<file path="src/rtl/cdc_handshake_tx.sv">
// Source side of a 4-phase req/ack handshake that carries one word into another clock domain.
// The ack is synchronized, each wait state has a timeout that aborts with a sticky error flag.
module cdc_handshake_tx #(
    parameter int DATA_W      = 16,
    parameter int SYNC_STAGES = 2,
    parameter int TIMEOUT     = 1023
) (
    input  logic              clk,
    input  logic              rst,
    input  logic [DATA_W-1:0] in_data,
    input  logic              in_valid,
    output logic              in_ready,
    output logic [DATA_W-1:0] tx_data,
    output logic              tx_req,
    input  logic              tx_ack,
    output logic              busy,
    input  logic              err_clr,
    output logic              timeout_err
);

    localparam int CNT_W = (TIMEOUT < 1) ? 1 : $clog2(TIMEOUT + 1);
    localparam logic [CNT_W-1:0] CNT_MAX = CNT_W'(TIMEOUT);
    localparam logic [CNT_W-1:0] CNT_ONE = CNT_W'(1);

    typedef enum logic [1:0] {
        IDLE   = 2'd0,
        REQ_HI = 2'd1,
        REQ_LO = 2'd2
    } state_t;

    state_t                 state_q, state_d;
    logic [CNT_W-1:0]       cnt_q, cnt_d;
    logic [SYNC_STAGES-1:0] sync_q, sync_d;
    logic [DATA_W-1:0]      data_q, data_d;
    logic                   req_q, req_d;
    logic                   err_q, err_d;
    logic                   ack_s;
    logic                   cnt_hit;

    // tx_ack is only ever observed through this chain.
    assign sync_d = {sync_q[SYNC_STAGES-2:0], tx_ack};
    assign ack_s  = sync_q[SYNC_STAGES-1];

    assign cnt_hit     = (cnt_q == CNT_MAX);
    assign in_ready    = (state_q == IDLE) && !ack_s;
    assign busy        = (state_q != IDLE);
    assign tx_data     = data_q;
    assign tx_req      = req_q;
    assign timeout_err = err_q;

    always_comb begin
        state_d = state_q;
        cnt_d   = cnt_q;
        data_d  = data_q;
        req_d   = req_q;
        err_d   = err_q;
        // A timeout set below overrides a simultaneous clear.
        if (err_clr) begin
            err_d = 1'b0;
        end
        case (state_q)
            IDLE: begin
                if (in_valid && in_ready) begin
                    data_d  = in_data;
                    req_d   = 1'b1;
                    cnt_d   = '0;
                    state_d = REQ_HI;
                end
            end
            REQ_HI: begin
                if (ack_s) begin
                    req_d   = 1'b0;
                    cnt_d   = '0;
                    state_d = REQ_LO;
                end else if (cnt_hit) begin
                    req_d   = 1'b0;
                    err_d   = 1'b1;
                    cnt_d   = '0;
                    state_d = REQ_LO;
                end else begin
                    cnt_d = cnt_q + CNT_ONE;
                end
            end
            REQ_LO: begin
                if (!ack_s) begin
                    cnt_d   = '0;
                    state_d = IDLE;
                end else if (cnt_hit) begin
                    err_d   = 1'b1;
                    cnt_d   = '0;
                    state_d = IDLE;
                end else begin
                    cnt_d = cnt_q + CNT_ONE;
                end
            end
            default: begin
                req_d   = 1'b0;
                cnt_d   = '0;
                state_d = IDLE;
            end
        endcase
    end

    always_ff @(posedge clk or posedge rst) begin
        if (rst) begin
            state_q <= IDLE;
            cnt_q   <= '0;
            sync_q  <= '0;
            data_q  <= '0;
            req_q   <= 1'b0;
            err_q   <= 1'b0;
        end else begin
            state_q <= state_d;
            cnt_q   <= cnt_d;
            sync_q  <= sync_d;
            data_q  <= data_d;
            req_q   <= req_d;
            err_q   <= err_d;
        end
    end

endmodule

</file>
<file path="config.mk">
export PLATFORM = asap7
export DESIGN_NAME = cdc_handshake_tx
export DESIGN_NICKNAME = d
export VERILOG_FILES = /design/src/rtl/cdc_handshake_tx.sv
export SDC_FILE = /design/constraint.sdc
export NUM_CORES = 1
export LEC_CHECK = 0
export BUFFER_PORTS_ARGS = -buffer_cell BUFx2_ASAP7_75t_R
export CAP_MARGIN = 20
export CORE_MARGIN = 1
export CORE_UTILIZATION = 55
export CORNER = BC
export CTS_CLUSTER_DIAMETER = 50
export DETAILED_ROUTE_END_ITERATION = 12
export PLACE_DENSITY = 0.82
export SKIP_LAST_GASP = 1
export SLEW_MARGIN = 0
export SYNTH_ARGS = -nofsm -noshare
export SYNTH_HDL_FRONTEND = slang
export SYNTH_SLANG_ARGS = --single-unit
</file>
<file path="constraint.sdc">
# times in ps, capacitances in fF
create_clock -name clk -period 360 [get_ports clk]
set_input_delay 18 -clock clk [delete_from_list [all_inputs] [get_ports clk]]
set_output_delay 18 -clock clk [all_outputs]
set_load 2 [all_outputs]
</file>
==> metrics.md, run 1 <==
| Metric | Value |
|---|---|
| Critical Path End Type | flop |
| Worst setup SP type | flop |
| Overall global routing resource usage | 0.0803 |
| Final antenna-violating net count | 0 |
| I/O pins | 41 |
| Sequential Power Share | 0.393 |
| DRT iter0 DRCs | 37 |
| Most frequent cells in the layout | 50 x BUFx2, 32 x DFFASRHQNx1, 32 x TIEHIx1, 26 x INVx1, 22 x OA21x2 |
| DP Cell Count | 259 |
| Final Hold Viols | 0 |
| Power Total | 0.431 mW |
| Final Wtd Congestion | 0.522 |
| Layout cell share with drive strength beyond 1 | 0.469 |
| Die Area | 70.4 sq um |
| Clk sink count | 32 |
| M4 WL post-DR | 48 um |
| Maximum number of pins on one net before global-route repair | 33 |
| Placed Area | 27.5 sq um |
| Starting density of the core | 0.573 |
| Area contributors post-synth | DFFASRHQNx1 54%, OA21x2 10%, OR2x2 7.0%, INVx1 5.1%, AO21x1 2.7% |
| Vias per cell | 5.72 |
| R2R depth | 4 |
| RSZ-0062 raised after global routing | no |
| Worst hold path type | in -> reg |
| Hold Crit Start | in_data[5] |
| TritonCTS Buffers | 5 |
| Slowest-stage cell, CP | DFFASRHQNx1 |
| Slew headroom | 0.408 |
| Peak VDD IR | 3.74 mV |
| P&R area growth vs syn | 28.6% |
| Worst-path clk slew | 23 ps |
| Sw Share | 0.318 |
| Clock power frac | 0.263 |
| Share of synthesized flip-flops with an asynchronous set or reset | 1.00 |
| Layout Utilization | 0.737 |
| Mean Syn Cell Area | 0.152 sq um |
| Wire per inst | 1.51 um |
| M3 WL | 195 um |
| P_sw | 0.137 mW |
| Cell chain of the critical path | OR4x1 -> OR3x1 -> OR3x1 -> OA211x2 |
| Clock Latency Late Sink | 38 ps |
| Core Area | 39.2 sq um |
| Outcome | finished, final reports clean |
| Input/output buffers | 40 |
| GRT overflow | 0 |
| Combinational fraction of design power | 0.344 |
| Period minus WS final | 188 ps |
| Commonest non-fill, non-tap cell in the layout | BUFx2 |
| Wire length of the first global-routing pass | 690 um |
| Hpwl dp | 305 um |
| M2 wire length | 142 um |
| Final setup viols | 0 |
| Routed WL | 411 um |
| Post-route setup slack | 172 ps |
| FILL cells | 212 |
| Ys flop type | DFFASRHQNx1 |
| Worst stage delay on the critical path | 58 ps |
| Most frequent CP cell | OR3x1 |
| Yosys top cell area share | 0.540 |
| Routed vias | 1556 |
| Period utilisation layout | 0.521 |
| H-tree depth | 2 |
| Reg2reg start | cnt_q[0] |
| Ant diodes | 0 |
| Drc violations | 0 |
| MaxCap Viol Count | 0 |
| Leakage power | 14.1 nW |
| # Post-CTS Setup Buffers | 0 |
| Power per Cell Area | 14900 nW/um^2 |
| Syn Inst Count | 148 |
| Slew @ Worst Pin | 189 ps |
| CTS Buffer Depth | 2 |
| Leading area contributor after synthesis | DFFASRHQNx1 |
| Hold Path Sink | tx_data[5] |
| Final Max Tran Viols | 0 |
| Nets | 246 |
| Root buf cell | BUFx2 |
| Layout Skew | 3.77 ps |
| Final hold slack | 2.37 ps |
| Reg-to-reg setup timing slack | 172 ps |
| Critical Path RT | 393 ps |
| Critical Path Fanout Max | 6 |
| Hold Path Depth | 3 |
| Fmax | 5330 MHz |
| Post-synthesis register bit count | 32 |
| Syn Std Cell Area | 22.5 sq um |
| Number of distinct library cells after synthesis | 27 |
| Number of global-route vias before repair | 1510 |
| Layout Cells excl Fill | 272 |
| Die Y | 8.39 um |
| Die Width | 8.39 um |
| Pre-CTS setup slack | 177 ps |
| Int Pwr | 0.294 mW |
| CTS tree | built |
| Num rows | 23 |
| Post-cts resize count | 0 |
| Sequential fraction of the synthesis area | 0.540 |
| Drt pass-1 iters | 3 |
| Fin area | 28.9 sq um |
| Setup CP Type | reg -> reg |
| Critical Path AT | 221 ps |
| Setup TNS | 0 ps |
| R2R Path End | cnt_q[7] |
| YS warnings | 1 |
==> worst max path at each step <==
stage / from / end / slack [ps] / depth (start not counted)
6_report: cnt_q[0] / cnt_q[7] / 172 / 4
3_5_place_dp: cnt_q[0] / cnt_q[7] / 177 / 4
5_1_grt: cnt_q[0] / cnt_q[7] / 167 / 4
4_1_cts: cnt_q[0] / cnt_q[7] / 173 / 4
3_3_place_gp: cnt_q[0] / cnt_q[7] / 180 / 4
2_1_floorplan: cnt_q[0] / cnt_q[7] / 185 / 5
==> synth_stat cells (all sizes together) (3+ instances only) <==
| master | count |
|---|---|
| OAI21 | 3 |
| AND2 | 3 |
| OR4 | 3 |
| AO21 | 8 |
| INV | 26 |
| AND3 | 3 |
| NOR3 | 3 |
| OR2 | 18 |
| OA21 | 22 |
| OR3 | 4 |
| OA211 | 4 |
| NAND2 | 4 |
| DFFASRHQN | 32 |
| BUF | 6 |
==> what timing repair did <==
item / CTS / global route
hold buffers: 4 / 1
hold endpoints to repair: 2 / 1
endpoints found under the setup margin: 0 / 0
==> logic make-up after synthesis <==
family / share of synthesized area
xor+xnor: 0.0143
flops: 0.540
buf+inv: 0.0753
other cells: 0.00195
compound gates: 0.202
simple gates: 0.167
==> critical path, delay by kind of cell (launching register included) <==
kind | cells | cell delay, ps
and+or+nand+nor | 3 | 98
DFF | 1 | 58
AOI/OAI and AO/OA | 1 | 27
==> power by group through the flow <==
stage / registers [mW] / logic (mW) / clock network [mW]
global placement: 0.173 / 0.144 / 0
finish: 0.169 / 0.148 / 0.113
floorplan: 0.171 / 0.107 / 0
CTS: 0.169 / 0.148 / 0.114
global route: 0.171 / 0.156 / 0.118
detailed placement: 0.173 / 0.146 / 0
==> cell type report <==
| class | instances | area, sq um | area share |
|---|---|---|---|
| clock buffers | 8 | 1.01 | 0.0348 |
| well taps | 46 | 1.34 | 0.0464 |
| tie cells | 32 | 1.40 | 0.0484 |
| repair buffers | 45 | 3.28 | 0.114 |
| inverters | 26 | 1.14 | 0.0394 |
| multi-input cells | 83 | 8.60 | 0.298 |
| flip-flops and latches | 32 | 12.1 | 0.420 |
==> registers in the layout, indices dropped and copies added (netlist names) <==
signal       count
tx_data         16
cnt_q           10
state_q          2
sync_q           2
timeout_err      1
tx_req           1
==> routing by layer <==
metal  share of wire  up-vias  track usage
M4              0.12       30       0.0372
M6                 0        0            0
M7                 0        -            0
M2              0.35      820        0.171
M5             0.058        0       0.0416
M3              0.47      106        0.150
M1                 -      600            -
(Power assumes the default switching activity.)
==> run 2: changes to the inputs <==
--- a/config.mk
+++ b/config.mk
@@ -5,6 +5,7 @@
 export SDC_FILE = /design/constraint.sdc
 export NUM_CORES = 1
 export LEC_CHECK = 0
+export ABC_AREA = 1
 export BUFFER_PORTS_ARGS = -buffer_cell BUFx2_ASAP7_75t_R
 export CAP_MARGIN = 20
 export CORE_MARGIN = 1
@@ -12,7 +13,7 @@
 export CORNER = BC
 export CTS_CLUSTER_DIAMETER = 50
 export DETAILED_ROUTE_END_ITERATION = 12
-export PLACE_DENSITY = 0.82
+export PLACE_DENSITY = 0.81
 export SKIP_LAST_GASP = 1
 export SLEW_MARGIN = 0
 export SYNTH_ARGS = -nofsm -noshare
==> constraint.sdc (replaced) <==
# times in ps, capacitances in fF
create_clock -name clk -period 180 [get_ports clk]
set_input_delay 9 -clock clk [delete_from_list [all_inputs] [get_ports clk]]
set_output_delay 9 -clock clk [all_outputs]
set_load 2 [all_outputs]
==> run 2 against run 1 <==
Effect of this change:
- non-clock buffer count increased by 38
- synthesized cell count increased by 13%
- die area increased by 6.6%
- largest power group is now combinational cells
- critical path type unchanged
- clock skew decreased by 0.90 ps
- first-iteration DRC count unchanged
- power increased to 2.5 times the previous value
==> metrics.md, run 2 <==
| Metric | Value |
|---|---|
| Max reg flops | 16 (unchanged) |
| Wire length of the first global-routing pass | 702 um (+1.7%) |
| Wire per inst | 1.32 um (-12%) |
| Count leader, synth | DFFASRHQNx1 |
| Outcome | finished, final reports clean |
| MaxCap Viol Count | 0 (unchanged) |
| Critical Path Fanout Max | 6 (unchanged) |
| Core Area | 42.7 sq um (+8.8%) |
| Nets | 302 (+23%) |
| DRT iter0 DRCs | 37 (unchanged) |
| Commonest cells post-synth | 32 x DFFASRHQNx1, 31 x INVx1, 17 x AO21x2, 16 x AND3x1, 15 x NOR2x1 |
| TritonCTS Buffers | 5 (unchanged) |
| Final Wtd Congestion | 0.503 (-3.5%) |
| Syn Inst Count | 167 (+13%) |
| Layout Skew | 2.87 ps (-0.898 ps) |
| I/O pins | 41 (unchanged) |
| Critical Path AT | 197 ps (-23 ps) |
| Overall global routing resource usage | 0.0736 (-0.00668) |
| GRT overflow | 0 (unchanged) |
| Critical Path End Type | flop |
| Final setup viols | 0 (unchanged) |
| Period minus WS final | 173 ps (-14.8 ps) |
| Clock Latency Late Sink | 37 ps (about the same) |
| Sw Share | 0.368 (+0.0497) |
| Die Y | 8.67 um (+3.3%) |
| Ys flop type | DFFASRHQNx1 |
| Final antenna-violating net count | 0 (unchanged) |
| Ant diodes | 0 (unchanged) |
| Setup CP Type | reg -> reg |
| Drc violations | 0 (unchanged) |
| Leakage power | 15.9 nW (+13%) |
| Fmax | 5780 MHz (+8.5%) |
| Critical Path RT | 204 ps (-189 ps) |
| Leading area contributor after synthesis | DFFASRHQNx1 |
| FILL cells | 197 (-7.1%) |
| Final Max Tran Viols | 0 (unchanged) |
| Layout cell share with drive strength beyond 1 | 0.454 (-0.0151) |
| Final Hold Viols | 0 (unchanged) |
| Sequential fraction of the synthesis area | 0.496 (-0.0435) |
| Syn Std Cell Area | 24.4 sq um (+8.8%) |
| Num rows | 24 (+4.3%) |
| Area contributors post-synth | DFFASRHQNx1 50%, AO21x2 7.1%, AND3x1 5.7%, INVx1 5.5%, NOR2x1 5.4% |
| Routed vias | 1813 (+17%) |
| Mean Syn Cell Area | 0.146 sq um (-3.6%) |
| Worst-path clk slew | 22 ps (about the same) |
| Die Area | 75.1 sq um (+6.6%) |
| Int Pwr | 0.694 mW (+140%) |
| Combinational fraction of design power | 0.486 (+0.142) |
| H-tree depth | 2 (unchanged) |
| Starting density of the core | 0.572 (about the same) |
| Final hold slack | 2.89 ps (+0.518 ps) |
| P&R area growth vs syn | 37.4% |
| CTS Buffer Depth | 2 (unchanged) |
| Setup TNS | 0 ps (unchanged) |
| Clk sink count | 32 (unchanged) |
| Cell chain of the critical path | BUFx3 -> NAND2x2 -> NOR2x2 -> BUFx6f -> BUFx3 -> BUFx3 -> AND3x1 -> AO21x1 |
| Most frequent CP cell | BUFx3 |
| Yosys top cell area share | 0.496 (-0.0435) |
| Register area | 12.1 sq um (unchanged) |
| Number of distinct library cells after synthesis | 23 (-15%) |
| Commonest non-fill, non-tap cell in the layout | BUFx2 |
| Drt pass-1 iters | 4 (+1) |
| Root buf cell | BUFx2 |
| Slew @ Worst Pin | 74.4 ps (-115 ps) |
| Slowest-stage cell, CP | DFFASRHQNx1 |
| Number of global-route vias before repair | 1671 (+11%) |
| Die Width | 8.67 um (+3.3%) |
| Multi-input gate area | 10.0 sq um (+17%) |
| Peak VDD IR | 6.12 mV (+64%) |
| Vias per cell | 5.49 (-4.0%) |
| Worst hold path type | in -> reg |
| Worst stage delay on the critical path | 45 ps (-13 ps) |
| Sequential Power Share | 0.355 (-0.038) |
| YS warnings | 1 (unchanged) |
| Hpwl dp | 305 um (about the same) |
| Maximum number of pins on one net before global-route repair | 33 (unchanged) |
| Power per Cell Area | 32700 nW/um^2 (+120%) |
| Period utilisation layout | 0.961 (+0.439) |
| Most frequent cells in the layout | 70 x BUFx2, 32 x DFFASRHQNx1, 32 x TIEHIx1, 31 x INVx1, 18 x BUFx3 |
| CTS tree | built |
| Post-synthesis register bit count | 32 (unchanged) |
| P_sw | 0.404 mW (+190%) |
| Routed WL | 437 um (+6.3%) |
| Slew headroom | 0.768 (+0.359) |
| Worst setup SP type | flop |
| Clock power frac | 0.160 (-0.103) |
| Input/output buffers | 40 (unchanged) |
| Share of synthesized flip-flops with an asynchronous set or reset | 1.00 (unchanged) |
## run 2: cell types whose count changed after synthesis, sizes merged, moves of 6 or more
cell	delta
OR2	-18
XOR2	+6
AND3	+13
AO21	+17
INV	+7
NOR2	+19
NAND2	+8
OA21	-21
## run 2: metal layers
layer / up-vias / wire length [um] / track usage
M3: 119 / 212 / 0.141
M7: - / 0 / 0
M1: 710 / - / -
M2: 960 / 145 / 0.143
M6: 0 / 0 / 0
M4: 24 / 60 / 0.0465
M5: 0 / 19 / 0.0317
## run 2: worst max-delay path, delay by kind of cell, from the launching register on
kind / cells / cell delay [ps]
AO/OA/AOI/OAI: 1 / 13
buffers and inverters: 4 / 61
AND/OR/NAND/NOR: 3 / 40
flip-flops: 1 / 45
## run 2: final cells by class
| type | instances | area share |
|---|---|---|
| tap | 48 | 0.0417 |
| inverter | 33 | 0.0439 |
| sequential | 32 | 0.361 |
| tie | 32 | 0.0417 |
| clock buffer | 7 | 0.0200 |
| clock inverter | 1 | 0.00217 |
| timing repair buffer | 83 | 0.190 |
| multi-input combinational | 94 | 0.299 |
## run 2: logic make-up after synthesis
| kind of cell | count (synthesis) | share of synthesized area |
|---|---|---|
| AO/OA/AOI/OAI | 35 | 0.148 |
| XOR/XNOR | 7 | 0.0459 |
| buffers and inverters | 40 | 0.0913 |
| flip-flops | 32 | 0.496 |
| other | 1 | 0.00179 |
| AND/OR/NAND/NOR | 52 | 0.217 |
## run 2: power by group through the flow
stage,combinational (mW),clock [mW],sequential (mW)
after floorplan,0.342,0,0.403
after global placement,0.469,0,0.401
after detailed placement,0.472,0,0.402
after CTS,0.508,0.178,0.389
after global routing,0.556,0.185,0.393
final,0.533,0.175,0.390
## run 2: metrics by stage
step	power (mW)	std cells	util	instance area (sq um)	worst slack (ps)
detailed placement	0.874	289	0.708	30.2	6.74
floorplan	0.745	198	-	25.8	9.04
finish	1.10	330	0.786	33.6	7.03
CTS	1.08	324	0.774	33.0	-1.35
global placement	0.870	289	0.708	30.2	9.13
global route	1.13	330	0.786	33.6	-0.121
## run 2: repair_timing
item	CTS	global route
endpoints found under the hold margin	50	0
pin swaps	0	0
hold buffers	23	0
resized for setup	1	1
setup buffers	4	5
cloned	0	1
setup endpoints to repair	1	1
## run 2: worst paths after layout
check                                start         end  slack, ps  cells past startpoint
worst max-delay path            state_q[0]  tx_data[9]          7                      8
worst min-delay path            in_data[7]  tx_data[7]          3                      4
worst max register to register  state_q[0]  tx_data[9]          7                      8
worst min register to register   sync_q[0]   sync_q[1]         32                      1
max in group asynchronous              rst  state_q[1]        154                      4
min in group asynchronous              rst  tx_data[4]          4                      4
==> run 3: changes to the inputs <==
--- a/config.mk
+++ b/config.mk
@@ -13,6 +13,7 @@
 export CORNER = BC
 export CTS_CLUSTER_DIAMETER = 50
 export DETAILED_ROUTE_END_ITERATION = 12
+export MAX_ROUTING_LAYER = M5
 export PLACE_DENSITY = 0.81
 export SKIP_LAST_GASP = 1
 export SLEW_MARGIN = 0
==> run 3 against run 2 <==
Effect of this change:
- clock power grew 23%
- register-to-register slack is essentially flat
- utilization up 0.51 points
- clock-buffer cell count unchanged
- via count rose by 1.9%
- final cell count unchanged
- sequential cell count stayed put
- combinational power is 0.9% lower
- non-clock buffer count stayed put
- critical path depth is the same
==> metrics.md, run 3 (same netlist as run 2, synthesis figures left out) <==
| Metric | Value |
|---|---|
| Power per Cell Area | 33500 nW/um^2 (+2.6%) |
| Hold Path Depth | 4 (unchanged) |
| Root buf cell | BUFx2 |
| Fmax | 5740 MHz (-0.64%) |
| I/O pins | 41 (unchanged) |
| Ant diodes | 0 (unchanged) |
| Slew headroom | 0.771 (+0.00394) |
| Leakage power | 16.1 nW (+1.7%) |
| Reg-to-reg setup timing slack | 6 ps (about the same) |
| Outcome | finished, final reports clean |
| Routed vias | 1848 (+1.9%) |
| Clk sink count | 32 (unchanged) |
| P&R area growth vs syn | 38.2% |
| R2R Path End | cnt_q[7] |
| Commonest non-fill, non-tap cell in the layout | BUFx2 |
| Worst setup SP type | flop |
| Max reg flops | 16 (unchanged) |
| Hold Crit Start | in_data[10] |
| Critical Path Fanout Max | 11 (+5) |
| Placed Area | 30.2 sq um (unchanged) |
| Critical Path End Type | flop |
| CTS Buffer Depth | 2 (unchanged) |
| M3 WL | 229 um (+8.0%) |
| Final Wtd Congestion | 0.557 (+11%) |
| DR top layer | M5 |
| Drc violations | 0 (unchanged) |
| Period utilisation layout | 0.967 (+0.00624) |
| Worst-path clk slew | 23 ps (about the same) |
| Pre-CTS setup slack | 7.18 ps (+0.436 ps) |
| Starting density of the core | 0.572 (unchanged) |
| RSZ-0062 raised after global routing | yes |
| Nets | 302 (unchanged) |
| FILL cells | 201 (+2.0%) |
| CTS tree | built |
| Period minus WS final | 174 ps (+1.12 ps) |
| Drt pass-1 iters | 2 (-2) |
| Input/output buffers | 40 (unchanged) |
| Die Area | 75.1 sq um (unchanged) |
| Slew @ Worst Pin | 73.1 ps (-1.26 ps) |
| Final setup viols | 0 (unchanged) |
| Clock Latency Late Sink | 38 ps (about the same) |
| Num rows | 24 (unchanged) |
| Final Hold Viols | 0 (unchanged) |
| Final Max Tran Viols | 0 (unchanged) |
| M4 WL post-DR | 48 um (-20%) |
| Post-route setup slack | 5.91 ps (-1.12 ps) |
| Layout cell share with drive strength beyond 1 | 0.454 (unchanged) |
| M2 wire length | 164 um (+13%) |
| MaxCap Viol Count | 0 (unchanged) |
| Power Total | 1.13 mW (+3.2%) |
| Wire length of the first global-routing pass | 752 um (+7.1%) |
| Vias per cell | 5.60 (+1.9%) |
| Number of global-route vias before repair | 1731 (+3.6%) |
| Overall global routing resource usage | 0.102 (+0.0284) |
| Critical Path AT | 199 ps (+2 ps) |
| Maximum number of pins on one net before global-route repair | 33 (unchanged) |
| Critical Path RT | 205 ps (about the same) |
| Wire per inst | 1.40 um (+5.5%) |
| TritonCTS Buffers | 5 (unchanged) |
| Fin area | 33.8 sq um (+0.65%) |
| Setup CP Type | reg -> reg |
| GRT overflow | 0 (unchanged) |
| H-tree depth | 2 (unchanged) |
| DRT iter0 DRCs | 17 (-54%) |
| Final antenna-violating net count | 0 (unchanged) |
| Die Y | 8.67 um (unchanged) |
| Peak VDD IR | 6.82 mV (+12%) |
| Most frequent cells in the layout | 71 x BUFx2, 32 x DFFASRHQNx1, 32 x TIEHIx1, 31 x INVx1, 17 x AO21x2 |
| R2R depth | 8 (unchanged) |
| Final hold slack | 2.28 ps (-0.611 ps) |
| Hpwl dp | 303 um (-0.52%) |
| Setup TNS | 0 ps (unchanged) |
| Core Area | 42.7 sq um (unchanged) |
| Hold Path Sink | tx_data[10] |
| Layout Skew | 2.76 ps (-0.113 ps) |
| Reg2reg start | state_q[1] |
| Worst hold path type | in -> reg |
| Die Width | 8.67 um (unchanged) |
| Routed WL | 461 um (+5.5%) |
==> run 3: cell types whose count changed in the layout (fill, tap and decap cells not counted) <==
cell	previous run	this run
INVx3	1	0
BUFx2	70	71
BUFx6f	1	2
INVx5	0	1
BUFx3	18	15
BUFx12	1	2
==> run 3: what timing repair did <==
| action | CTS | global route |
|---|---|---|
| setup endpoints to repair | 1 | 2 |
| setup buffers | 3 | 4 |
| gates resized for setup | 1 | 1 |
| cloned | 0 | 1 |
| hold endpoints to repair | 50 | 2 |
| hold buffers | 23 | 2 |
==> run 3: power by group <==
group          internal [mW]  switching (mW)  leakage [nW]
Combinational          0.256           0.272          11.9
Clock                  0.117          0.0980         0.756
Sequential             0.350          0.0403          3.51
Total                  0.723           0.410          16.1
==> run 3: per-layer routing <==
metal  up-vias  global-route usage
M1         710                   -
M6           0                   -
M4          25              0.0362
M5           0              0.0317
M3         112               0.153
M2        1001               0.164
M7           -                   -
==> run 3: worst max path at each step <==
stage | start | endpoint | slack, ps
finish | state_q[1] | cnt_q[7] | 6
global route | state_q[1] | cnt_q[7] | -3
CTS | state_q[0] | in_ready | -2
detailed placement | cnt_q[5] | cnt_q[7] | 7
global placement | state_q[1] | state_q[1] | 9
floorplan | cnt_q[0] | state_q[1] | 9
==> run 3: layout make-up <==
cell class / instances / area (sq um) / share of cell area
clock buffer: 7 / 0.831 / 0.0246
clock inverter: 1 / 0.102 / 0.00302
inverter: 33 / 1.47 / 0.0436
multi-input combinational: 94 / 10.0 / 0.297
sequential: 32 / 12.1 / 0.359
tap: 48 / 1.40 / 0.0414
tie: 32 / 1.40 / 0.0414
timing repair buffer: 83 / 6.42 / 0.190
==> run 3: worst max-delay path, stage by stage, from the launching register on <==
cell         delay, ps
DFFASRHQNx1         52
BUFx3               21
NAND2x2              8
NOR2x1              16
NOR2x2              13
AOI21x1             13
BUFx6f              17
OAI21x1             10
NAND2x1              8
==> run 3: per-stage QoR <==
stage / cells / util
final: 330 / 0.791
after detailed placement: 289 / 0.708
after CTS: 323 / 0.777
after floorplan: 198 / -
after global routing: 330 / 0.791
after global placement: 289 / 0.708
